Note: the PDK is modified. The flow below ran on ASAP7 with modified .lib files, in which the cells' delays, pin capacitances and power were randomly rescaled. The results are therefore not those of the original ASAP7. The other PDK files (.lef, .gds, wire RC) are unchanged.

==> src/rtl/ts_packet_arbiter_if.sv <==
// rtl/ts_packet_arbiter_if.sv - stream bundle between the sync recovery stage and the packet arbiter
//
// Purpose: groups the four input byte lanes, the merged output stream and the
//          per-channel drop counters of ts_packet_arbiter.
// Signals:
//   ts_in[31:0]   4 byte lanes, channel i = ts_in[8*i+7:8*i]
//   valid_in[3:0] per-lane byte valid
//   sync_in[3:0]  per-lane packet-start flag (meaningful with valid_in)
//   chan_en[3:0]  channel enable mask
//   drop_clr      clear of all drop counters
//   byte_out      forwarded byte
//   valid_out     byte_out valid
//   sync_out      first byte of a forwarded packet
//   chan_out      source channel of byte_out
//   pkt_err       one-cycle pulse on packet abort
//   drop_cnt      4 saturating drop counters, DROP_W bits each
interface ts_packet_arbiter_if #(
  parameter int DROP_W = 8
);
  logic [31:0]         ts_in;
  logic [3:0]          valid_in;
  logic [3:0]          sync_in;
  logic [3:0]          chan_en;
  logic                drop_clr;
  logic [7:0]          byte_out;
  logic                valid_out;
  logic                sync_out;
  logic [1:0]          chan_out;
  logic                pkt_err;
  logic [4*DROP_W-1:0] drop_cnt;

  modport master (
    output ts_in, valid_in, sync_in, chan_en, drop_clr,
    input  byte_out, valid_out, sync_out, chan_out, pkt_err, drop_cnt
  );

  modport slave (
    input  ts_in, valid_in, sync_in, chan_en, drop_clr,
    output byte_out, valid_out, sync_out, chan_out, pkt_err, drop_cnt
  );
endinterface

==> src/rtl/ts_packet_arbiter.sv <==
// rtl/ts_packet_arbiter.sv - packet-granular round-robin merge of four TS byte streams
//
// Purpose: grants one channel at a packet start (sync byte), forwards exactly
//          PKT_LEN bytes from it, and counts starts on other enabled channels
//          that arrive while busy or lose the grant.
// Ports:
//   clk  system clock
//   rst  asynchronous active-low reset
//   bus  ts_packet_arbiter_if.slave (input lanes, merged output, drop counters)
module ts_packet_arbiter #(
  parameter int PKT_LEN = 188,
  parameter int TIMEOUT = 1024,
  parameter int DROP_W  = 8
) (
  input logic               clk,
  input logic               rst,
  ts_packet_arbiter_if.slave bus
);

  localparam logic [0:0] IDLE = 1'b0;
  localparam logic [0:0] FWD  = 1'b1;

  localparam logic [7:0]        PKT_LEN_B = 8'(PKT_LEN);
  localparam logic [15:0]       IDLE_MAX  = 16'(TIMEOUT - 1);
  localparam logic [DROP_W-1:0] DROP_MAX  = '1;
  localparam logic [DROP_W-1:0] DROP_ONE  = DROP_W'(1);

  logic [0:0]        state_q, state_d;
  logic [1:0]        grant_q, grant_d;
  logic [1:0]        rr_ptr_q, rr_ptr_d;
  logic [7:0]        byte_cnt_q, byte_cnt_d;
  logic [15:0]       idle_cnt_q, idle_cnt_d;
  logic [DROP_W-1:0] drop_q [4];

  logic [7:0] byte_out_q, byte_out_d;
  logic       valid_out_q, valid_out_d;
  logic       sync_out_q, sync_out_d;
  logic [1:0] chan_out_q, chan_out_d;
  logic       pkt_err_q, pkt_err_d;

  logic [3:0] start, cand, inc;
  logic [1:0] sel, idx;
  logic       found;
  logic [7:0] sel_byte, g_byte;

  assign start    = bus.valid_in & bus.sync_in;
  assign cand     = start & bus.chan_en;
  assign sel_byte = bus.ts_in[{sel, 3'b000} +: 8];
  assign g_byte   = bus.ts_in[{grant_q, 3'b000} +: 8];

  // Round-robin pick: first candidate at or after rr_ptr, wrapping mod 4.
  always_comb begin
    sel   = 2'd0;
    idx   = 2'd0;
    found = 1'b0;
    for (int k = 0; k < 4; k++) begin
      idx = rr_ptr_q + 2'(k);
      if (!found && cand[idx]) begin
        found = 1'b1;
        sel   = idx;
      end
    end
  end

  always_comb begin
    state_d     = state_q;
    grant_d     = grant_q;
    rr_ptr_d    = rr_ptr_q;
    byte_cnt_d  = byte_cnt_q;
    idle_cnt_d  = idle_cnt_q;
    byte_out_d  = 8'd0;
    valid_out_d = 1'b0;
    sync_out_d  = 1'b0;
    chan_out_d  = 2'd0;
    pkt_err_d   = 1'b0;
    inc         = 4'd0;
    case (state_q)
      IDLE: begin
        if (|cand) begin
          grant_d     = sel;
          byte_out_d  = sel_byte;
          valid_out_d = 1'b1;
          sync_out_d  = 1'b1;
          chan_out_d  = sel;
          byte_cnt_d  = 8'd1;
          idle_cnt_d  = 16'd0;
          state_d     = FWD;
          inc         = cand & ~(4'b0001 << sel);
        end
      end
      FWD: begin
        // Losing starts are counted on every FWD cycle, including the last byte.
        inc = cand & ~(4'b0001 << grant_q);
        if (bus.valid_in[grant_q]) begin
          idle_cnt_d = 16'd0;
          if (bus.sync_in[grant_q]) begin
            // Truncated packet: drop the new sync byte, it is not re-arbitrated.
            pkt_err_d = 1'b1;
            state_d   = IDLE;
            rr_ptr_d  = grant_q + 2'd1;
          end else begin
            byte_out_d  = g_byte;
            valid_out_d = 1'b1;
            chan_out_d  = grant_q;
            byte_cnt_d  = byte_cnt_q + 8'd1;
            if (byte_cnt_q + 8'd1 == PKT_LEN_B) begin
              state_d  = IDLE;
              rr_ptr_d = grant_q + 2'd1;
            end
          end
        end else if (idle_cnt_q == IDLE_MAX) begin
          pkt_err_d = 1'b1;
          state_d   = IDLE;
          rr_ptr_d  = grant_q + 2'd1;
        end else begin
          idle_cnt_d = idle_cnt_q + 16'd1;
        end
      end
      default: state_d = IDLE;
    endcase
  end

  always_ff @(posedge clk or negedge rst) begin
    if (!rst) begin
      state_q     <= IDLE;
      grant_q     <= 2'd0;
      rr_ptr_q    <= 2'd0;
      byte_cnt_q  <= 8'd0;
      idle_cnt_q  <= 16'd0;
      byte_out_q  <= 8'd0;
      valid_out_q <= 1'b0;
      sync_out_q  <= 1'b0;
      chan_out_q  <= 2'd0;
      pkt_err_q   <= 1'b0;
      for (int i = 0; i < 4; i++) drop_q[i] <= '0;
    end else begin
      state_q     <= state_d;
      grant_q     <= grant_d;
      rr_ptr_q    <= rr_ptr_d;
      byte_cnt_q  <= byte_cnt_d;
      idle_cnt_q  <= idle_cnt_d;
      byte_out_q  <= byte_out_d;
      valid_out_q <= valid_out_d;
      sync_out_q  <= sync_out_d;
      chan_out_q  <= chan_out_d;
      pkt_err_q   <= pkt_err_d;
      // Clear wins over a same-cycle increment; counters saturate.
      for (int i = 0; i < 4; i++) begin
        if (bus.drop_clr) drop_q[i] <= '0;
        else if (inc[i] && drop_q[i] != DROP_MAX) drop_q[i] <= drop_q[i] + DROP_ONE;
      end
    end
  end

  assign bus.byte_out  = byte_out_q;
  assign bus.valid_out = valid_out_q;
  assign bus.sync_out  = sync_out_q;
  assign bus.chan_out  = chan_out_q;
  assign bus.pkt_err   = pkt_err_q;

  for (genvar i = 0; i < 4; i++) begin : g_drop
    assign bus.drop_cnt[DROP_W*i +: DROP_W] = drop_q[i];
  end

endmodule

==> src/flat_wrapper.sv <==
// flat-port wrapper written by rule: the top's interface ports become plain ports
module ts_packet_arbiter_flat 
#(
  parameter int PKT_LEN = 188,
  parameter int TIMEOUT = 1024,
  parameter int DROP_W  = 8
)
  (clk, rst, bus_ts_in, bus_valid_in, bus_sync_in, bus_chan_en, bus_drop_clr, bus_byte_out, bus_valid_out, bus_sync_out, bus_chan_out, bus_pkt_err, bus_drop_cnt);
  ts_packet_arbiter_if #(.DROP_W(DROP_W)) bus_i ();
  input logic clk;
  input logic rst;
  input wire logic [$bits(bus_i.ts_in)-1:0] bus_ts_in;
  input wire logic [$bits(bus_i.valid_in)-1:0] bus_valid_in;
  input wire logic [$bits(bus_i.sync_in)-1:0] bus_sync_in;
  input wire logic [$bits(bus_i.chan_en)-1:0] bus_chan_en;
  input wire logic [$bits(bus_i.drop_clr)-1:0] bus_drop_clr;
  output wire logic [$bits(bus_i.byte_out)-1:0] bus_byte_out;
  output wire logic [$bits(bus_i.valid_out)-1:0] bus_valid_out;
  output wire logic [$bits(bus_i.sync_out)-1:0] bus_sync_out;
  output wire logic [$bits(bus_i.chan_out)-1:0] bus_chan_out;
  output wire logic [$bits(bus_i.pkt_err)-1:0] bus_pkt_err;
  output wire logic [$bits(bus_i.drop_cnt)-1:0] bus_drop_cnt;
  assign bus_i.ts_in = bus_ts_in;
  assign bus_i.valid_in = bus_valid_in;
  assign bus_i.sync_in = bus_sync_in;
  assign bus_i.chan_en = bus_chan_en;
  assign bus_i.drop_clr = bus_drop_clr;
  assign bus_byte_out = bus_i.byte_out;
  assign bus_valid_out = bus_i.valid_out;
  assign bus_sync_out = bus_i.sync_out;
  assign bus_chan_out = bus_i.chan_out;
  assign bus_pkt_err = bus_i.pkt_err;
  assign bus_drop_cnt = bus_i.drop_cnt;
  ts_packet_arbiter #(.PKT_LEN(PKT_LEN), .TIMEOUT(TIMEOUT), .DROP_W(DROP_W)) u_core (.clk(clk), .rst(rst), .bus(bus_i));
endmodule
==> config.mk <==
export PLATFORM = asap7
export DESIGN_NAME = ts_packet_arbiter_flat
export DESIGN_NICKNAME = d
export VERILOG_FILES = /design/src/rtl/ts_packet_arbiter_if.sv /design/src/rtl/ts_packet_arbiter.sv /design/src/flat_wrapper.sv
export SDC_FILE = /design/constraint.sdc
export NUM_CORES = 1
export LEC_CHECK = 0
export ABC_AREA = 1
export BC_NLDM_LIB_FILES = /design/modified/asap7sc7p5t_AO_RVT_FF_nldm_211120.lib /design/modified/asap7sc7p5t_INVBUF_RVT_FF_nldm_220122.lib /design/modified/asap7sc7p5t_OA_RVT_FF_nldm_211120.lib /design/modified/asap7sc7p5t_SIMPLE_RVT_FF_nldm_211120.lib /design/modified/asap7sc7p5t_SEQ_RVT_FF_nldm_220123.lib
export BUFFER_PORTS_ARGS = -buffer_cell BUFx2_ASAP7_75t_R
export CAP_MARGIN = 20
export CORE_AREA = 0.5 0.5 12.3 12.5
export CORNER = BC
export DETAILED_ROUTE_END_ITERATION = 12
export DIE_AREA = 0 0 12.8 13
export GPL_TIMING_DRIVEN = 0
export PLACE_DENSITY = 0.93
export SYNTH_ARGS = -nofsm -noshare
export SYNTH_HDL_FRONTEND = slang
export SYNTH_SLANG_ARGS = --single-unit
==> constraint.sdc <==
# times in ps, capacitances in fF
create_clock -name clk -period 260 [get_ports clk]
set_input_delay 52 -clock clk [delete_from_list [all_inputs] [get_ports clk]]
set_output_delay 52 -clock clk [all_outputs]
set_load 2 [all_outputs]
==> asap7_excerpts/config.mk <==
# Some lines of asap7/config.mk
# A value set with ?= is a default, which the design's own settings replace.
export DONT_USE_CELLS          = *x1p*_ASAP7* *xp*_ASAP7*
export DONT_USE_CELLS          += SDF* ICG*
export MIN_ROUTING_LAYER       ?= M2
export MIN_CLK_ROUTING_LAYER   ?= M4
export MAX_ROUTING_LAYER       ?= M7
==> asap7_excerpts/tech.lef <==
# Some lines of asap7/lef/asap7_tech_1x_201209.lef
LAYER M2
  TYPE ROUTING ;
  DIRECTION HORIZONTAL ;
  WIDTH 0.018 ;
  PITCH 0.045 0.036 ;
END M2
LAYER M3
  TYPE ROUTING ;
  DIRECTION VERTICAL ;
  PITCH 0.036 ;
  WIDTH 0.018 ;
END M3
LAYER M4
  TYPE ROUTING ;
  DIRECTION HORIZONTAL ;
  PITCH 0.048 ;
  WIDTH 0.024 ;
END M4
LAYER M5
  TYPE ROUTING ;
  DIRECTION VERTICAL ;
  PITCH 0.048 ;
  WIDTH 0.024 ;
END M5
LAYER M6
  TYPE ROUTING ;
  DIRECTION HORIZONTAL ;
  PITCH 0.064 ;
  WIDTH 0.032 ;
END M6
LAYER M7
  TYPE ROUTING ;
  DIRECTION VERTICAL ;
  PITCH 0.064 ;
  WIDTH 0.032 ;
  TYPE ROUTING ;
  DIRECTION VERTICAL ;
END M7
# Some lines of asap7/lef/asap7sc7p5t_28_R_1x_220121a.lef
SITE asap7sc7p5t
  CLASS CORE ;
  SIZE 0.054 BY 0.270 ;
END asap7sc7p5t
==> asap7_excerpts/setRC.tcl <==
# Some lines of asap7/setRC.tcl
# Resistance in kohm and capacitance in fF, per um of wire. Final timing uses extracted values instead.
set_layer_rc -layer M2 -resistance 4.62311E-02 -capacitance 1.84542E-01
set_layer_rc -layer M3 -resistance 3.63251E-02 -capacitance 1.53955E-01
set_layer_rc -layer M4 -resistance 2.03083E-02 -capacitance 1.89434E-01
set_layer_rc -layer M5 -resistance 1.93005E-02 -capacitance 1.71593E-01
set_layer_rc -layer M6 -resistance 1.18619E-02 -capacitance 1.76146E-01
set_layer_rc -layer M7 -resistance 1.25311E-02 -capacitance 1.47030E-01
set_wire_rc -signal -resistance 3.23151E-02 -capacitance 1.73323E-01
set_wire_rc -clock -resistance 5.13971E-02 -capacitance 1.44549E-01
==> asap7_excerpts/modified/cells.lib <==
/* Modified .lib (not the original ASAP7 values) */
/* An excerpt, not the whole library; the values are the modified ones that the flow read. Cells:
   for some kinds of gate, the type with the most instances after synthesis of run 1. Some cells of
   the worst setup path after synthesis of run 1 are included. Delay tables are given for some arcs
   of that path, cut to the rows and columns near its slews and loads. The other tables are samples,
   cut to their first index points. Units and nominal conditions, the same in each file, are given
   once. Other cells, attributes and tables are omitted. */
/* /design/modified/asap7sc7p5t_AO_RVT_FF_nldm_211120.lib (modified) */
library (asap7sc7p5t_AO_RVT_FF_nldm_211120) {
  delay_model : table_lookup;
  capacitive_load_unit (1,ff);
  leakage_power_unit : "1pW";
  time_unit : "1ps";
  voltage_unit : "1V";
  nom_voltage : 0.77;
  lu_table_template (delay_template_7x7_x1) {
    variable_1 : input_net_transition;
    variable_2 : total_output_net_capacitance;
  }
  power_lut_template (power_template_7x7_x1) {
    variable_1 : input_transition_time;
    variable_2 : total_output_net_capacitance;
  }
  cell (AOI21x1_ASAP7_75t_R) {
    area : 0.11664;
    leakage_power () {
      value : 125.229;
    }
    pin (Y) {
      direction : output;
      function : "(!A1 * !B) + (!A2 * !B)";
      timing () {
        related_pin : "A1";
        timing_sense : negative_unate;
        timing_type : combinational;
        cell_fall (delay_template_7x7_x1) {
          index_1 ("10, 20, 40");
          index_2 ("5.76, 11.52, 23.04");
          values ( \
            "17.6263, 28.8549, 51.2783", \
            "20.5973, 31.8306, 54.3255", \
            "26.246, 37.9614, 60.4957" \
          );
        }
      }
      timing () {
        related_pin : "A2";
        timing_sense : negative_unate;
        timing_type : combinational;
        cell_rise (delay_template_7x7_x1) {
          index_1 ("20, 40");
          index_2 ("2.88, 5.76, 11.52, 23.04");
          values ( \
            "16.4276, 23.6601, 37.9977, 66.5378", \
            "20.0709, 28.149, 42.7221, 71.1302" \
          );
        }
      }
      internal_power () {
        related_pin : "B";
        when : "(!A1 * !A2)";
        rise_power (power_template_7x7_x1) {
          index_1 ("5, 10, 20");
          index_2 ("0.36, 0.72, 1.44");
          values ( \
            "0.321552, 0.326286, 0.331206", \
            "0.316141, 0.318767, 0.3234", \
            "0.320343, 0.321283, 0.322969" \
          );
        }
      }
    }
    pin (A1) {
      direction : input;
      capacitance : 1.11581;
      rise_capacitance : 1.10095;
      fall_capacitance : 1.11581;
    }
    pin (A2) {
      direction : input;
      capacitance : 0.980793;
      rise_capacitance : 0.979956;
      fall_capacitance : 0.980793;
    }
    pin (B) {
      direction : input;
      capacitance : 1.11746;
      rise_capacitance : 1.11746;
      fall_capacitance : 1.11522;
    }
  }
}
/* /design/modified/asap7sc7p5t_INVBUF_RVT_FF_nldm_220122.lib (modified) */
library (asap7sc7p5t_INVBUF_RVT_FF_nldm_211120) {
  lu_table_template (delay_template_7x7_x1) {
    variable_1 : input_net_transition;
    variable_2 : total_output_net_capacitance;
  }
  cell (BUFx2_ASAP7_75t_R) {
    area : 0.0729;
    leakage_power () {
      value : 233.103;
    }
    pin (Y) {
      direction : output;
      function : "A";
      timing () {
        related_pin : "A";
        timing_sense : positive_unate;
        timing_type : combinational;
        cell_rise (delay_template_7x7_x1) {
          index_1 ("5, 10, 20");
          index_2 ("1.44, 2.88, 5.76");
          values ( \
            "7.6998, 9.08748, 11.5481", \
            "8.625, 10.0091, 12.4713", \
            "10.2646, 11.6401, 14.096" \
          );
        }
      }
    }
    pin (A) {
      direction : input;
      capacitance : 0.478945;
      rise_capacitance : 0.478945;
      fall_capacitance : 0.478666;
    }
  }
  cell (INVx1_ASAP7_75t_R) {
    area : 0.04374;
    leakage_power () {
      value : 68.1679;
    }
    pin (Y) {
      direction : output;
      function : "!A";
      timing () {
        related_pin : "A";
        timing_sense : negative_unate;
        timing_type : combinational;
        cell_rise (delay_template_7x7_x1) {
          index_1 ("5, 10");
          index_2 ("0.72, 1.44, 2.88");
          values ( \
            "6.02323, 8.31348, 12.7982", \
            "7.73729, 10.2637, 14.7282" \
          );
        }
      }
    }
    pin (A) {
      direction : input;
      capacitance : 0.704227;
      rise_capacitance : 0.704188;
      fall_capacitance : 0.704227;
    }
  }
}
/* /design/modified/asap7sc7p5t_OA_RVT_FF_nldm_211120.lib (modified) */
library (asap7sc7p5t_OA_RVT_FF_nldm_211120) {
  lu_table_template (delay_template_7x7_x1) {
    variable_1 : input_net_transition;
    variable_2 : total_output_net_capacitance;
  }
  cell (OAI21x1_ASAP7_75t_R) {
    area : 0.11664;
    leakage_power () {
      value : 141.025;
    }
    pin (Y) {
      direction : output;
      function : "(!A1 * !A2) + (!B)";
      timing () {
        related_pin : "A1";
        timing_sense : negative_unate;
        timing_type : combinational;
        cell_rise (delay_template_7x7_x1) {
          index_1 ("5, 10");
          index_2 ("0.72, 1.44");
          values ( \
            "7.24289, 9.06304", \
            "8.67304, 10.4646" \
          );
        }
      }
    }
    pin (A1) {
      direction : input;
      capacitance : 1.44988;
      rise_capacitance : 1.44988;
      fall_capacitance : 1.43316;
    }
    pin (A2) {
      direction : input;
      capacitance : 1.26234;
      rise_capacitance : 1.2608;
      fall_capacitance : 1.26234;
    }
    pin (B) {
      direction : input;
      capacitance : 1.6133;
      rise_capacitance : 1.61258;
      fall_capacitance : 1.6133;
    }
  }
}
/* /design/modified/asap7sc7p5t_SIMPLE_RVT_FF_nldm_211120.lib (modified) */
library (asap7sc7p5t_SIMPLE_RVT_FF_nldm_250407) {
  lu_table_template (delay_template_7x7) {
    variable_1 : input_net_transition;
    variable_2 : total_output_net_capacitance;
  }
  power_lut_template (power_template_7x7) {
    variable_1 : input_transition_time;
    variable_2 : total_output_net_capacitance;
  }
  cell (AND2x2_ASAP7_75t_R) {
    area : 0.08748;
    pin (Y) {
      direction : output;
      function : "(A * B)";
      timing () {
        related_pin : "A";
        timing_sense : positive_unate;
        timing_type : combinational;
        cell_fall (delay_template_7x7) {
          index_1 ("5, 10, 20");
          index_2 ("1.44, 2.88, 5.76, 11.52");
          values ( \
            "11.0917, 12.7838, 15.6602, 20.895", \
            "12.3673, 14.0596, 16.9394, 22.1801", \
            "14.8618, 16.5548, 19.4378, 24.6888" \
          );
        }
      }
    }
    pin (A) {
      direction : input;
      capacitance : 0.537251;
      rise_capacitance : 0.537251;
      fall_capacitance : 0.526524;
    }
    pin (B) {
      direction : input;
      capacitance : 0.54816;
      rise_capacitance : 0.547332;
      fall_capacitance : 0.54816;
    }
  }
  cell (AND3x1_ASAP7_75t_R) {
    area : 0.08748;
    cell_leakage_power : 81.2477;
    leakage_power () {
      value : 81.2477;
    }
    pin (Y) {
      direction : output;
      function : "(A * B * C)";
      timing () {
        related_pin : "C";
        timing_sense : positive_unate;
        timing_type : combinational;
        cell_rise (delay_template_7x7) {
          index_1 ("5, 10");
          index_2 ("2.88, 5.76");
          values ( \
            "18.1436, 24.143", \
            "18.6442, 24.6379" \
          );
        }
      }
    }
    pin (A) {
      direction : input;
      capacitance : 0.620656;
      rise_capacitance : 0.619801;
      fall_capacitance : 0.620656;
    }
    pin (B) {
      direction : input;
      capacitance : 0.581825;
      rise_capacitance : 0.581825;
      fall_capacitance : 0.571212;
    }
    pin (C) {
      direction : input;
      capacitance : 0.613146;
      rise_capacitance : 0.613146;
      fall_capacitance : 0.601804;
    }
  }
  cell (NAND2x1_ASAP7_75t_R) {
    area : 0.08748;
    cell_leakage_power : 124.139;
    leakage_power () {
      value : 124.139;
    }
    pin (Y) {
      direction : output;
      function : "(!A) + (!B)";
      timing () {
        related_pin : "B";
        timing_sense : negative_unate;
        timing_type : combinational;
        cell_rise (delay_template_7x7) {
          index_1 ("5, 10");
          index_2 ("0.72, 1.44, 2.88");
          values ( \
            "5.91813, 7.89649, 11.6633", \
            "7.41368, 9.42057, 13.1957" \
          );
        }
        cell_fall (delay_template_7x7) {
          index_1 ("10, 20");
          index_2 ("0.72, 1.44, 2.88");
          values ( \
            "5.90387, 7.64451, 10.5131", \
            "7.15015, 9.46074, 13.1326" \
          );
        }
      }
      internal_power () {
        related_pin : "B";
        rise_power (power_template_7x7) {
          index_1 ("5, 10, 20");
          index_2 ("0.72, 1.44, 2.88");
          values ( \
            "0.411797, 0.450228, 0.48539", \
            "0.375583, 0.408926, 0.447707", \
            "0.362781, 0.382727, 0.409487" \
          );
        }
      }
    }
    pin (A) {
      direction : input;
      capacitance : 1.18688;
      rise_capacitance : 1.18688;
      fall_capacitance : 1.14984;
    }
    pin (B) {
      direction : input;
      capacitance : 1.1886;
      rise_capacitance : 1.18683;
      fall_capacitance : 1.1886;
    }
  }
  cell (NOR2x1_ASAP7_75t_R) {
    area : 0.08748;
    cell_leakage_power : 86.2411;
    leakage_power () {
      value : 86.2411;
    }
    pin (Y) {
      direction : output;
      function : "(!A * !B)";
      timing () {
        related_pin : "A";
        timing_sense : negative_unate;
        timing_type : combinational;
        cell_rise (delay_template_7x7) {
          index_1 ("5, 10");
          index_2 ("0.72, 1.44");
          values ( \
            "7.96274, 10.1797", \
            "9.39302, 11.6807" \
          );
        }
      }
    }
    pin (A) {
      direction : input;
      capacitance : 1.18749;
      rise_capacitance : 1.1475;
      fall_capacitance : 1.18749;
    }
    pin (B) {
      direction : input;
      capacitance : 1.20357;
      rise_capacitance : 1.20357;
      fall_capacitance : 1.20143;
    }
  }
  cell (OR4x1_ASAP7_75t_R) {
    area : 0.10206;
    cell_leakage_power : 105.167;
    leakage_power () {
      value : 105.167;
    }
    pin (Y) {
      direction : output;
      function : "(A) + (B) + (C) + (D)";
      timing () {
        related_pin : "A";
        timing_sense : positive_unate;
        timing_type : combinational;
        cell_rise (delay_template_7x7) {
          index_1 ("5, 10, 20");
          index_2 ("0.72, 1.44, 2.88");
          values ( \
            "10.0691, 12.1481, 16.0471", \
            "11.5078, 13.5893, 17.4997", \
            "13.491, 15.614, 19.5577" \
          );
        }
      }
    }
    pin (A) {
      direction : input;
      capacitance : 0.617514;
      rise_capacitance : 0.617514;
      fall_capacitance : 0.616057;
    }
    pin (B) {
      direction : input;
      capacitance : 0.576826;
      rise_capacitance : 0.566015;
      fall_capacitance : 0.576826;
    }
    pin (C) {
      direction : input;
      capacitance : 0.575594;
      rise_capacitance : 0.563686;
      fall_capacitance : 0.575594;
    }
    pin (D) {
      direction : input;
      capacitance : 0.592616;
      rise_capacitance : 0.57967;
      fall_capacitance : 0.592616;
    }
  }
  cell (TIEHIx1_ASAP7_75t_R) {
    area : 0.04374;
    cell_leakage_power : 2.2486;
    leakage_power () {
      value : 2.2486;
    }
    pin (H) {
      direction : output;
      function : "1";
    }
  }
  cell (XOR2x2_ASAP7_75t_R) {
    area : 0.16038;
    cell_leakage_power : 219.231;
    leakage_power () {
      value : 219.231;
    }
    pin (Y) {
      direction : output;
      function : "(A * !B) + (!A * B)";
      timing () {
        related_pin : "A";
        timing_sense : non_unate;
        timing_type : combinational;
        cell_rise (delay_template_7x7) {
          index_1 ("40, 80, 160");
          index_2 ("1.44, 2.88");
          values ( \
            "22.5998, 24.4807", \
            "26.6487, 28.5348", \
            "32.703, 34.5915" \
          );
        }
      }
    }
    pin (A) {
      direction : input;
      capacitance : 0.776744;
      rise_capacitance : 0.716601;
      fall_capacitance : 0.776744;
    }
    pin (B) {
      direction : input;
      capacitance : 0.843757;
      rise_capacitance : 0.843757;
      fall_capacitance : 0.838656;
    }
  }
}
/* /design/modified/asap7sc7p5t_SEQ_RVT_FF_nldm_220123.lib (modified) */
library (asap7sc7p5t_SEQ_RVT_FF_nldm_220123) {
  lu_table_template (delay_template_7x7) {
    variable_1 : input_net_transition;
    variable_2 : total_output_net_capacitance;
  }
  power_lut_template (passive_power_template_7x1) {
    variable_1 : input_transition_time;
  }
  cell (DFFASRHQNx1_ASAP7_75t_R) {
    area : 0.37908;
    leakage_power () {
      value : 451.89;
    }
    pin (QN) {
      direction : output;
      function : "IQN";
      timing () {
        related_pin : "CLK";
        timing_sense : non_unate;
        timing_type : rising_edge;
        cell_rise (delay_template_7x7) {
          index_1 ("5, 10, 20");
          index_2 ("0.72, 1.44");
          values ( \
            "34.7273, 38.0473", \
            "36.1515, 39.4809", \
            "38.6968, 42.0266" \
          );
        }
      }
    }
    pin (CLK) {
      direction : input;
      capacitance : 0.442774;
      rise_capacitance : 0.442774;
      fall_capacitance : 0.442603;
      internal_power () {
        when : "(!D * !RESETN * !SETN * !QN)";
        rise_power (passive_power_template_7x1) {
          index_1 ("5, 10, 20");
          values ( \
            "0.44154, 0.435151, 0.428963" \
          );
        }
      }
    }
    pin (D) {
      direction : input;
      capacitance : 0.548618;
      rise_capacitance : 0.548618;
      fall_capacitance : 0.54605;
    }
    pin (RESETN) {
      direction : input;
      capacitance : 0.70656;
      rise_capacitance : 0.70656;
      fall_capacitance : 0.704267;
    }
    pin (SETN) {
      direction : input;
      capacitance : 1.02472;
      rise_capacitance : 1.02266;
      fall_capacitance : 1.02472;
    }
    ff (IQN,IQNN) {
      clear : "!SETN";
      clocked_on : "CLK";
      next_state : "!D";
      preset : "!RESETN";
    }
  }
}
The following results are with the modified .lib, not the original.
=== The excerpt's cells in the synthesized netlist of run 1 ===
{| class="wikitable"
|+ Instances and area
! library cell !! count !! area (µm²)
|-
| NAND2x1 || 99 || 8.661
|-
| INVx1 || 82 || 3.587
|-
| DFFASRHQNx1 || 74 || 28.052
|-
| AOI21x1 || 59 || 6.882
|-
| AND3x1 || 52 || 4.549
|-
| OAI21x1 || 37 || 4.316
|-
| AND2x2 || 37 || 3.237
|-
| XOR2x2 || 30 || 4.811
|-
| BUFx2 || 13 || 0.948
|-
| NOR2x1 || 12 || 1.050
|-
| OR4x1 || 2 || 0.204
|-
| TIEHIx1 || 1 || 0.044
|-
| other types (24) || 117 || 13.195
|-
| all cells || 615 || 79.534
|}

=== Worst setup path after synthesis of run 1, arc by arc ===
No wires, ideal clock.

* Path type: input -> register
* Input arrival: 52.0 ps

{| class="wikitable"
|+ Arcs
! library cell !! arc !! transitions !! input transition (ps) !! load (fF) !! arc delay (ps)
|-
| AND3x1 || C to Y || rise to rise || 0.0 || 3.68 || 19.3
|-
| NAND2x1 || B to Y || rise to fall || 19.4 || 1.08 || 8.2
|-
| AND2x2 || A to Y || fall to fall || 10.5 || 2.95 || 14.3
|-
| AND2x2 || A to Y || fall to fall || 8.2 || 2.88 || 13.6
|-
| AND3x4 || C to Y || fall to fall || 8.0 || 2.62 || 15.7
|-
| NAND2x1 || B to Y || fall to rise || 6.4 || 1.10 || 7.4
|-
| AOI21x1 || A1 to Y || rise to fall || 11.1 || 6.13 || 18.7
|-
| AOI21x1 || A2 to Y || fall to rise || 31.1 || 8.75 || 33.6
|-
| XOR2x2 || A to Y || rise to rise || 55.7 || 1.07 || 23.7
|-
| AND2x4 || A to Y || rise to rise || 6.3 || 0.55 || 9.3
|}

* Arrival time: 215.7 ps
* Data required time: 246.4 ps
* Slack: 30.7 ps

The following results are with the modified .lib, not the original.
==> summary.txt, run 1 <==
Placed design
  • DP HPWL: 1150 um
  • Final GP Congestion: 0.591
  • PortBufs: 90

Synthesis
  • Post-synthesis register bit count: 74
  • Synth Instances: 615
  • Yosys warnings: 1
  • Synth cell types: 36
  • Post-Syn Area per Cell: 0.129 um^2
  • Post-Syn Area: 79.5 um^2
  • Sequential fraction of the synthesis area: 35.3%
  • Primary FF master, synth: DFFASRHQNx1
  • Async SR Flop Fraction: 100%

Worst setup path
  • Critical path capture point type: register
  • Worst EP arrival: 252 ps
  • Crit Path Class: register to register
  • Crit-path max FO: 8
  • Startpoint types: register
  • Worst EP required: 273 ps

Routing
  • Drt initial violations: 108
  • DRT Wirelength: 1490 um
  • Total vias in the final route: 6014
  • Vias per cell: 6.84
  • Wl on M2: 510 um
  • M4 WL: 170 um
  • WL M3: 760 um
  • ANT nets after route: 0
  • DRC viols: 0
  • Wirelength per Cell: 1.69 um
  • Detailed Routing Iterations Pass 1: 4

Timing
  • Period utilization: 91.9%
  • Final setup violation count: 0
  • Max transition margin: 50.2%
  • Slew Limit Fails: 0
  • Post-layout min period: 239 ps
  • Worst Skew: 1.53 ps
  • Setup TNS: 0 ps
  • Worst-margin pin slew: 159 ps
  • RSZ-0062 raised after global routing: no
  • Final hold viol count: 0
  • Max frequency: 4.18 GHz

Finish
  • Area Growth Syn to Fin: 17.1%
  • Ant diodes: 0
  • Share of layout cells above drive strength 1: 29.1%
  • Fill count: 747
  • # nets final: 836

Job
  • Maxcap violations: 0

Clocking
  • CTS Hold Buffers Added: 0
  • H-Tree Depth: 3
  • CTS tree: built
  • CTS root buf: BUFx4
  • Clk pin slew, worst setup/hold paths: 9 ps
  • Bufs on Longest Clock Path: 2
  • Setup Buffers After CTS: 0
  • Skew-Pair Late Insertion Delay: 26 ps
  • CTS Buf Count: 9
  • Cts repair resizes: 0
  • Clk sink count: 74

Run status
  • Status: finished clean

Die
  • Die area: 166 um^2
  • Core ar.: 139 um^2
  • Die Wd: 12.8 um
  • Row count: 44
  • Die height: 13 um
  • Starting Density: 57.1%
  • Top Ports: 92

Global route
  • Global-route wire length before repair: 2450 um
  • Vias in the first global route: 5527
  • Total Routing Usage GR: 11.5%
  • Pin count of the biggest net entering global routing: 75
  • Total grt overflow: 0

Pwr
  • Pwr Total: 2.26 mW
  • Worst IR Drop VDD: 0.00759 V
  • Pwr per Cell Area: 24200 nW/um^2
  • Leakage Power: 89.6 nW

Worst hold path
  • Min-Delay Path Class: register to register
==> flip-flops by register name (all words and copies together) (netlist names), 2 cells and up <==
name / flops
u_core.idle_cnt_q: 16
u_core.bus.drop_cnt: 32
u_core.bus.chan_out: 2
u_core.grant_q: 2
u_core.rr_ptr_q: 2
u_core.bus.byte_out: 8
u_core.byte_cnt_q: 8
==> where the power goes <==
group          total [mW]  switching, mW  internal (mW)
clock network       0.262          0.123          0.139
logic                1.47          0.883          0.585
registers           0.528         0.0319          0.497
==> final timing paths <==
check | startpoint | endpoint | slack, ps | depth (start not counted)
max | u_core.rr_ptr_q[0]$_DFFE_PN0P_ | u_core.bus.drop_cnt[24]$_DFFE_PN0P_ | 21 | 11
min | u_core.bus.drop_cnt[15]$_DFFE_PN0P_ | u_core.bus.drop_cnt[15]$_DFFE_PN0P_ | 37 | 1
max reg2reg | u_core.rr_ptr_q[0]$_DFFE_PN0P_ | u_core.bus.drop_cnt[24]$_DFFE_PN0P_ | 21 | 11
min reg2reg | u_core.bus.drop_cnt[15]$_DFFE_PN0P_ | u_core.bus.drop_cnt[15]$_DFFE_PN0P_ | 37 | 1
max in group asynchronous | rst | u_core.bus.drop_cnt[1]$_DFFE_PN0P_ | 179 | 1
min in group asynchronous | rst | u_core.bus.byte_out[4]$_DFF_PN0_ | 38 | 1
==> cells in the mapped netlist, types with 2 or more instances <==
master	instances	area share, %
NAND2x1	99	11
XOR2x2	30	6.0
AO21x1	33	3.6
AOI21x1	59	8.7
NOR2x1	12	1.3
INVx2	9	0.66
AOI22x1	2	0.37
OA21x2	10	1.3
AO22x1	12	2.0
OAI21x1	37	5.4
AO221x1	5	0.92
AND2x2	37	4.1
BUFx2	13	1.2
DFFASRHQNx1	74	35
AND4x1	7	0.90
BUFx3	7	0.77
AO22x2	10	1.8
OAI22x1	3	0.55
NAND3x1	4	0.81
OR4x1	2	0.26
INVx1	82	4.5
NOR3x1	2	0.40
AND3x1	52	5.7
XNOR2x2	2	0.40
==> metrics by stage <==
| step | std cells | hold slack, ps | cell area [um^2] | setup slack [ps] | utilization (%) |
|---|---|---|---|---|---|
| 5_1_grt | 879 | 38.4 | 93.2 | 12.6 | 66.9 |
| 3_5_place_dp | 866 | 37.2 | 91.9 | 4.47 | 66.0 |
| 2_1_floorplan | 688 | 35.4 | 82.7 | 30.7 | - |
| 4_1_cts | 879 | 37.4 | 93.2 | 23.0 | 66.9 |
| 3_3_place_gp | 866 | 36.4 | 91.9 | 5.93 | 66.0 |
| 6_report | 879 | 37.3 | 93.2 | 20.9 | 66.9 |
==> area by class of cell <==
cell class	instances	area, um^2	share of cell area, %
timing repair buffer	90	6.56	7.04
sequential	74	28.1	30.1
tie	74	3.24	3.47
clock buffer	13	1.30	1.39
inverter	93	4.32	4.63
buffer	22	1.97	2.11
tap	88	2.57	2.75
multi-input combinational	425	45.2	48.5
==> layout by cell type (no fill, tap or decap), types with 2 or more instances in the layout <==
cell type	Yosys	layout
AO22x2	10	10
XNOR2x2	2	2
NOR2x1	12	12
OR4x1	2	2
INVx1	82	82
BUFx4	0	9
AOI21x1	59	59
AO22x1	12	12
OAI22x1	3	3
AND3x1	52	52
NAND2x1	99	99
OA21x2	10	10
AO221x1	5	5
BUFx4f	0	2
BUFx2	13	105
INVx2	9	9
XOR2x2	30	30
DFFASRHQNx1	74	74
AOI22x1	2	2
TIEHIx1	1	74
AO21x1	33	33
AND4x1	7	7
OAI21x1	37	37
NAND3x1	4	4
NOR3x1	2	2
BUFx3	7	7
AND2x2	37	37
==> layer usage <==
metal	share of wire [%]	vias up	track usage [%]
M6	0	0	0
M3	51	411	24.2
M2	34	3236	25.5
M4	11	73	2.89
M7	0	-	0
M1	-	2294	-
M5	2.9	0	3.45
==> cell families after synthesis <==
logic type / share of synthesized area (%)
other cells: 0.0550
xor+xnor: 6.45
buf+inv: 7.90
compound gates: 24.9
flops: 35.3
simple gates: 25.4
==> critical path, cell delays in order, from the launching register on <==
cell         delay (ps)
DFFASRHQNx1          39
BUFx6f               10
INVx6                 9
AOI21x1              17
OAI21x1              13
NAND2x2              16
OAI21x1              12
NAND2x1              11
AOI21x1              21
AOI21x1              38
XOR2x2               25
AND2x4                9
No activity file was read; power rests on OpenSTA's default activity.
==> run 2: changes to the inputs <==
- CORE_AREA: 0.5 0.5 12.3 12.5 -> 0.5 0.5 12.7 12.9
- DIE_AREA: 0 0 12.8 13 -> 0 0 13.2 13.4
- PLACE_DENSITY: 0.93 -> 0.88
- REMOVE_ABC_BUFFERS: not set -> 1
The following results are with the modified .lib, not the original.
==> run 2 against run 1 <==
Hold slack lost 0.29 ps. Total power grew 7.6%. Wire length grew 2.4%. Maximum frequency shrank 4.8%. Clock skew grew 1.2 ps. First-iteration DRC count grew 38%. Core utilization shrank 3.0 points. Global-route usage shrank 0.55 points. Non-clock buffer count shrank 2. Largest power group unchanged.
==> summary.txt, run 2 (synthesis gave the netlist of run 1 again) <==
Timing
  • Max frequency: 3.98 GHz (-4.8%)
  • Final hold viol count: 0 (unchanged)
  • Worst Skew: 2.74 ps (+1.21 ps)
  • Slew Limit Fails: 0 (unchanged)
  • Max transition margin: 54.5% (+4.3 points)
  • Worst-margin pin slew: 146 ps (-13.8 ps)
  • Period utilization: 96.6% (+4.6 points)
  • Final setup violation count: 0 (unchanged)
  • Setup TNS: 0 ps (unchanged)
  • RSZ-0062 raised after global routing: no
  • Post-layout min period: 251 ps (+12.1 ps)

Worst setup path
  • Crit-path max cell delay: 54 ps (+15 ps)
  • Worst path cell trace: XOR2x2 > INVx4 > OAI21x1 > NAND2x2 > AND4x1 > NOR2x1 > AOI21x1 > AOI21x1 > XOR2x2 > AND2x2
  • Critical path capture point type: register
  • Startpoint types: register
  • Worst EP required: 274 ps (about the same)
  • Worst EP arrival: 265 ps (+13 ps)
  • Slowest stage cell, crit path: DFFASRHQNx1
  • Family with the most delay on the worst path: simple AND/OR/NAND/NOR gates
  • Worst setup path start: u_core.rr_ptr_q[1]$_DFFE_PN0P_
  • Crit-path max FO: 6 (-2)
  • Buf/Inv on CP: 1 (-1)
  • Worst flop-to-flop path startpoint: u_core.rr_ptr_q[1]$_DFFE_PN0P_
  • Crit Path Class: register to register

Die
  • Starting Density: 53.9% (-3.3 points)
  • Die Wd: 13.2 um (+3.1%)
  • Row count: 45 (+2.3%)
  • Die height: 13.4 um (+3.1%)
  • Die area: 177 um^2 (+6.3%)
  • Core ar.: 148 um^2 (+6.0%)
  • Top Ports: 92 (unchanged)

Finish
  • # nets final: 835 (-0.12%)
  • Fill count: 724 (-3.1%)
  • Max reg flops: 32 (unchanged)
  • Most frequent cells in the layout: 99 x NAND2x1, 92 x BUFx2, 82 x INVx1
  • Area Growth Syn to Fin: 18.7%
  • Most common cell after layout, fill and taps aside: NAND2x1
  • Share of layout cells above drive strength 1: 29.4% (+0.30 points)
  • Design Area, Final: 94.4 um^2 (+1.3%)
  • Ant diodes: 0 (unchanged)

Routing
  • ANT nets after route: 0 (unchanged)
  • Wirelength per Cell: 1.72 um (+1.9%)
  • Vias per cell: 6.64 (-3.0%)
  • Detailed Routing Iterations Pass 1: 3 (-1)
  • DRT Wirelength: 1520 um (+2.4%)
  • Drt initial violations: 149 (+38%)
  • Total vias in the final route: 5863 (-2.5%)
  • DRC viols: 0 (unchanged)

Pwr
  • Worst IR Drop VDD: 0.00939 V (+24%)
  • Leakage Power: 93.1 nW (+3.9%)
  • Pwr per Cell Area: 25700 nW/um^2 (+6.2%)

Worst hold path
  • Hold path start: u_core.bus.drop_cnt[15]$_DFFE_PN0P_
  • Min-Delay Path Class: register to register

Global route
  • Pin count of the biggest net entering global routing: 75 (unchanged)
  • Total grt overflow: 0 (unchanged)
  • Vias in the first global route: 5630 (+1.9%)
  • Global-route wire length before repair: 2510 um (+2.7%)
  • Total Routing Usage GR: 11.0% (-0.55 points)

Clocking
  • Bufs on Longest Clock Path: 2 (unchanged)
  • Skew-Pair Late Insertion Delay: 28 ps (+2 ps)
  • Clk pin slew, worst setup/hold paths: 11 ps (+2 ps)
  • CTS root buf: BUFx4
  • H-Tree Depth: 3 (unchanged)
  • Clk sink count: 74 (unchanged)
  • CTS tree: built
  • CTS Buf Count: 9 (unchanged)

Placed design
  • Placed cell areas: 90.0 um^2 (-2.0%)
  • DP HPWL: 1110 um (-4.0%)
  • Final GP Congestion: 0.567 (-4.1%)
  • PortBufs: 91 (+1.1%)

Job
  • Maxcap violations: 0 (unchanged)

Run status
  • Status: finished clean
[run 2: cell count changes in the layout (fill, tap and decap cells not counted), moves of 2 or more]
cell / before / now
BUFx24: 0 / 2
INVx3: 0 / 3
BUFx4f: 2 / 0
BUFx2: 105 / 92
BUFx3: 7 / 15
BUFx6f: 1 / 4
[run 2: cell type report]
cell class | count | area, um^2 | share of cell area, %
repair buffers | 110 | 8.53 | 9.04
flip-flops and latches | 74 | 28.1 | 29.7
well taps | 90 | 2.62 | 2.78
tie cells | 74 | 3.24 | 3.43
clock buffers | 12 | 1.87 | 1.98
clock inverters | 4 | 0.321 | 0.340
multi-input cells | 426 | 45.4 | 48.1
inverters | 93 | 4.34 | 4.60
[run 2: final timing paths]
| path | to | slack (ps) | cells after the start |
|---|---|---|---|
| max | u_core.bus.drop_cnt[16]$_DFFE_PN0P_ | 9 | 10 |
| max in group asynchronous | u_core.idle_cnt_q[3]$_DFFE_PN0P_ | 185 | 1 |
| min in group asynchronous | u_core.bus.drop_cnt[17]$_DFFE_PN0P_ | 42 | 1 |
| max reg2reg | u_core.bus.drop_cnt[16]$_DFFE_PN0P_ | 9 | 10 |
| min | u_core.bus.drop_cnt[15]$_DFFE_PN0P_ | 37 | 1 |
| min reg2reg | u_core.bus.drop_cnt[15]$_DFFE_PN0P_ | 37 | 1 |
[run 2: power breakdown]
group | leakage [nW] | internal, mW | switching [mW] | total [mW]
sequential | 18.1 | 0.495 | 0.0617 | 0.557
combinational | 70.1 | 0.603 | 0.873 | 1.48
clock | 4.88 | 0.245 | 0.152 | 0.398
total | 93.1 | 1.34 | 1.09 | 2.43
[run 2: stage by stage]
step                      power [mW]  setup WS (ps)  utilization [%]  hold slack (ps)  std cells
after floorplan                 1.73          -93.0                -             35.1        666
after global placement          1.92           -133             61.0             36.7        847
after detailed placement        1.93           -137             61.0             36.9        847
after CTS                       2.42           1.71             63.4             37.0        876
after global routing            2.51           2.76             63.9             38.9        883
final                           2.43           8.86             63.9             37.0        883
[run 2: worst register-to-register path: stages, from the launching register on]
cell         delay, ps
DFFASRHQNx1         54
XOR2x2              24
INVx4                8
OAI21x1             12
NAND2x2             17
AND4x1              28
NOR2x1              19
AOI21x1             22
AOI21x1             23
XOR2x2              21
AND2x2              10
[run 2: per-layer routing]
metal / global-route usage, % / up-vias / routed length, um
M5: 4.30 / 0 / 61
M6: 0 / 0 / 0
M3: 22.9 / 324 / 774
M7: 0 / - / 0
M4: 2.77 / 68 / 152
M1: - / 2296 / -
M2: 23.6 / 3175 / 531
[run 2: what timing repair did]
item	CTS	global route
setup buffers	12	7
cloned	1	0
setup endpoints to repair	40	13
resized for setup	2	2
hold buffers	0	0
pin swaps	4	1
==> run 3: changes to the inputs <==
- CORE_AREA: 0.5 0.5 12.7 12.9 -> 2 2 18.4 18.6
- DIE_AREA: 0 0 13.2 13.4 -> 0 0 20.4 20.6
- PLACE_DENSITY: 0.88 -> 0.6
The following results are with the modified .lib, not the original.
==> run 3 against run 2 <==
Core utilization is 28 points lower. Critical endpoint unchanged. Total power is 5.0% lower. Combinational power hardly changed. Register-to-register slack better by 4 ps. Global-route usage is 5.8 points lower. Clock skew is 0.95 ps lower. First-iteration DRC count is 4.0% higher. Highest routed layer unchanged. Wire length is 18% higher. Via count is 1.4% lower. Non-clock buffer count stayed put.
==> summary.txt, run 3 (synthesis gave the netlist of run 1 again) <==
Timing
  • Final setup violation count: 0 (unchanged)
  • Period utilization: 94.9% (-1.7 points)
  • Max transition margin: 50.9% (-3.6 points)
  • Final hold viol count: 0 (unchanged)
  • RSZ-0062 raised after global routing: no
  • Post-layout min period: 247 ps (-4.30 ps)
  • Max frequency: 4.05 GHz (+1.7%)
  • Worst-margin pin slew: 157 ps (+11.5 ps)
  • Worst setup margin: 13.2 ps (+4.30 ps)
  • Worst Skew: 1.78 ps (-0.952 ps)
  • Setup TNS: 0 ps (unchanged)
  • WHS: 37.6 ps (+0.537 ps)
  • Slew Limit Fails: 0 (unchanged)

Worst hold path
  • Min-Delay Path Class: register to register
  • WHS Path Cells: 1 (unchanged)

Global route
  • Global-route wire length before repair: 2820 um (+12%)
  • Most Crowded Layer GR: M2
  • M4 Track Usage GR: 2.60% (-0.16 points)
  • Pin count of the biggest net entering global routing: 75 (unchanged)
  • Total grt overflow: 0 (unchanged)
  • Vias in the first global route: 5330 (-5.3%)
  • GRT M2 Usage: 12.0% (-12 points)
  • M3 Resource Use GR: 9.45% (-13 points)
  • Total Routing Usage GR: 5.20% (-5.8 points)

Finish
  • Share of layout cells above drive strength 1: 29.1% (-0.27 points)
  • Fin util: 35.6% (-28 points)
  • Ant diodes: 0 (unchanged)
  • Max reg flops: 32 (unchanged)
  • Most common cell after layout, fill and taps aside: NAND2x1
  • # nets final: 835 (unchanged)
  • Most frequent cells in the layout: 99 x NAND2x1, 94 x BUFx2, 82 x INVx1
  • Area Growth Syn to Fin: 18.3%

Die
  • Die area: 420 um^2 (+140%)
  • Die height: 20.6 um (+54%)
  • Starting Density: 30.1% (-24 points)
  • Die Wd: 20.4 um (+55%)
  • Top Ports: 92 (unchanged)
  • Core ar.: 264 um^2 (+79%)
  • Row count: 60 (+33%)

Worst setup path
  • Worst EP required: 274 ps (about the same)
  • Slowest stage cell, crit path: DFFASRHQNx1
  • Crit-path max FO: 9 (+3)
  • Startpoint types: register
  • Crit Path Class: register to register
  • R2R cell count: 11 (+1)
  • Worst EP arrival: 260 ps (-5 ps)
  • Critical path capture point type: register
  • Crit. path cell count: 11 (+1)
  • Buf/Inv on CP: 2 (+1)
  • Family with the most delay on the worst path: simple AND/OR/NAND/NOR gates
  • Crit-path max cell delay: 38 ps (-16 ps)
  • Worst path cell trace: BUFx3 > XOR2x2 > INVx4 > OAI21x1 > NAND2x2 > AND4x1 > NOR2x1 > AOI21x1 > AOI21x1 > XOR2x2 > AND2x2

Clocking
  • CTS root buf: BUFx4
  • CTS Buf Count: 9 (unchanged)
  • H-Tree Depth: 3 (unchanged)
  • Clk pin slew, worst setup/hold paths: 10 ps (about the same)
  • CTS tree: built
  • Skew-Pair Late Insertion Delay: 27 ps (about the same)
  • Clk sink count: 74 (unchanged)
  • Bufs on Longest Clock Path: 2 (unchanged)

Routing
  • Total vias in the final route: 5782 (-1.4%)
  • DRC viols: 0 (unchanged)
  • Wirelength per Cell: 1.97 um (+14%)
  • Vias per cell: 6.35 (-4.3%)
  • ANT nets after route: 0 (unchanged)
  • Detailed Routing Iterations Pass 1: 4 (+1)
  • Drt initial violations: 155 (+4.0%)
  • DRT Wirelength: 1790 um (+18%)

Placed design
  • PortBufs: 91 (unchanged)
  • Dpl ws: -142 ps (-5.62 ps)
  • DP HPWL: 1350 um (+21%)
  • Final GP Congestion: 0.548 (-3.3%)

Pwr
  • Worst IR Drop VDD: 0.00785 V (-16%)
  • Leakage Power: 89.7 nW (-3.6%)
  • Pwr per Cell Area: 24500 nW/um^2 (-4.7%)

Run status
  • Status: finished clean

Job
  • Maxcap violations: 0 (unchanged)
## run 3: power breakdown
group | total [mW] | internal, mW | switching (mW)
Combinational | 1.50 | 0.616 | 0.886
Clock | 0.253 | 0.123 | 0.130
Sequential | 0.553 | 0.496 | 0.0564
Total | 2.31 | 1.24 | 1.07
## run 3: layout make-up
type	count	area, um^2
tie cells	74	3.24
well taps	120	3.50
fillers	1322	170
inverters	93	4.34
flip-flops and latches	74	28.1
clock buffers	12	1.14
multi-input cells	426	45.4
repair buffers	110	8.35
clock inverters	1	0.0583
## run 3: routing by layer
layer  up-vias  routed length, um
M7           -                  0
M2        3191                727
M5           0                 56
M4          51                194
M1        2293                  -
M6           0                  0
M3         247                814
## run 3: path summary, 6_finish.rpt
check / end / startpoint / slack [ps]
hold / removal: u_core.bus.drop_cnt[15]$_DFFE_PN0P_ / u_core.bus.drop_cnt[15]$_DFFE_PN0P_ / 38
setup reg to reg: u_core.bus.drop_cnt[16]$_DFFE_PN0P_ / u_core.rr_ptr_q[0]$_DFFE_PN0P_ / 13
hold reg to reg: u_core.bus.drop_cnt[15]$_DFFE_PN0P_ / u_core.bus.drop_cnt[15]$_DFFE_PN0P_ / 38
min in group asynchronous: u_core.bus.drop_cnt[21]$_DFFE_PN0P_ / rst / 38
max in group asynchronous: u_core.byte_cnt_q[5]$_DFFE_PN0P_ / rst / 180
setup / recovery: u_core.bus.drop_cnt[16]$_DFFE_PN0P_ / u_core.rr_ptr_q[0]$_DFFE_PN0P_ / 13
## run 3: stage by stage
stage / power [mW] / instances / instance area (um^2)
after global placement: 1.95 / 877 / 90.9
final: 2.31 / 910 / 94.1
after global routing: 2.40 / 910 / 94.1
after CTS: 2.31 / 908 / 93.9
after detailed placement: 1.95 / 877 / 90.9
after floorplan: 1.73 / 666 / 80.8
## run 3: worst reg2reg max path: stages (launching register included)
cell and delay [ps]:
DFFASRHQNx1 38, BUFx3 14, XOR2x2 20, INVx4 9
OAI21x1 12, NAND2x2 16, AND4x1 27, NOR2x1 18
AOI21x1 24, AOI21x1 24, XOR2x2 21, AND2x2 10
## run 3: what timing repair did
item | 4_1_cts | 5_1_grt
hold buffers | 0 | 0
pin swaps | 4 | 0
setup buffers | 17 | 2
gates cloned | 1 | 0
setup endpoints to repair | 42 | 1
gates resized for setup | 4 | 0
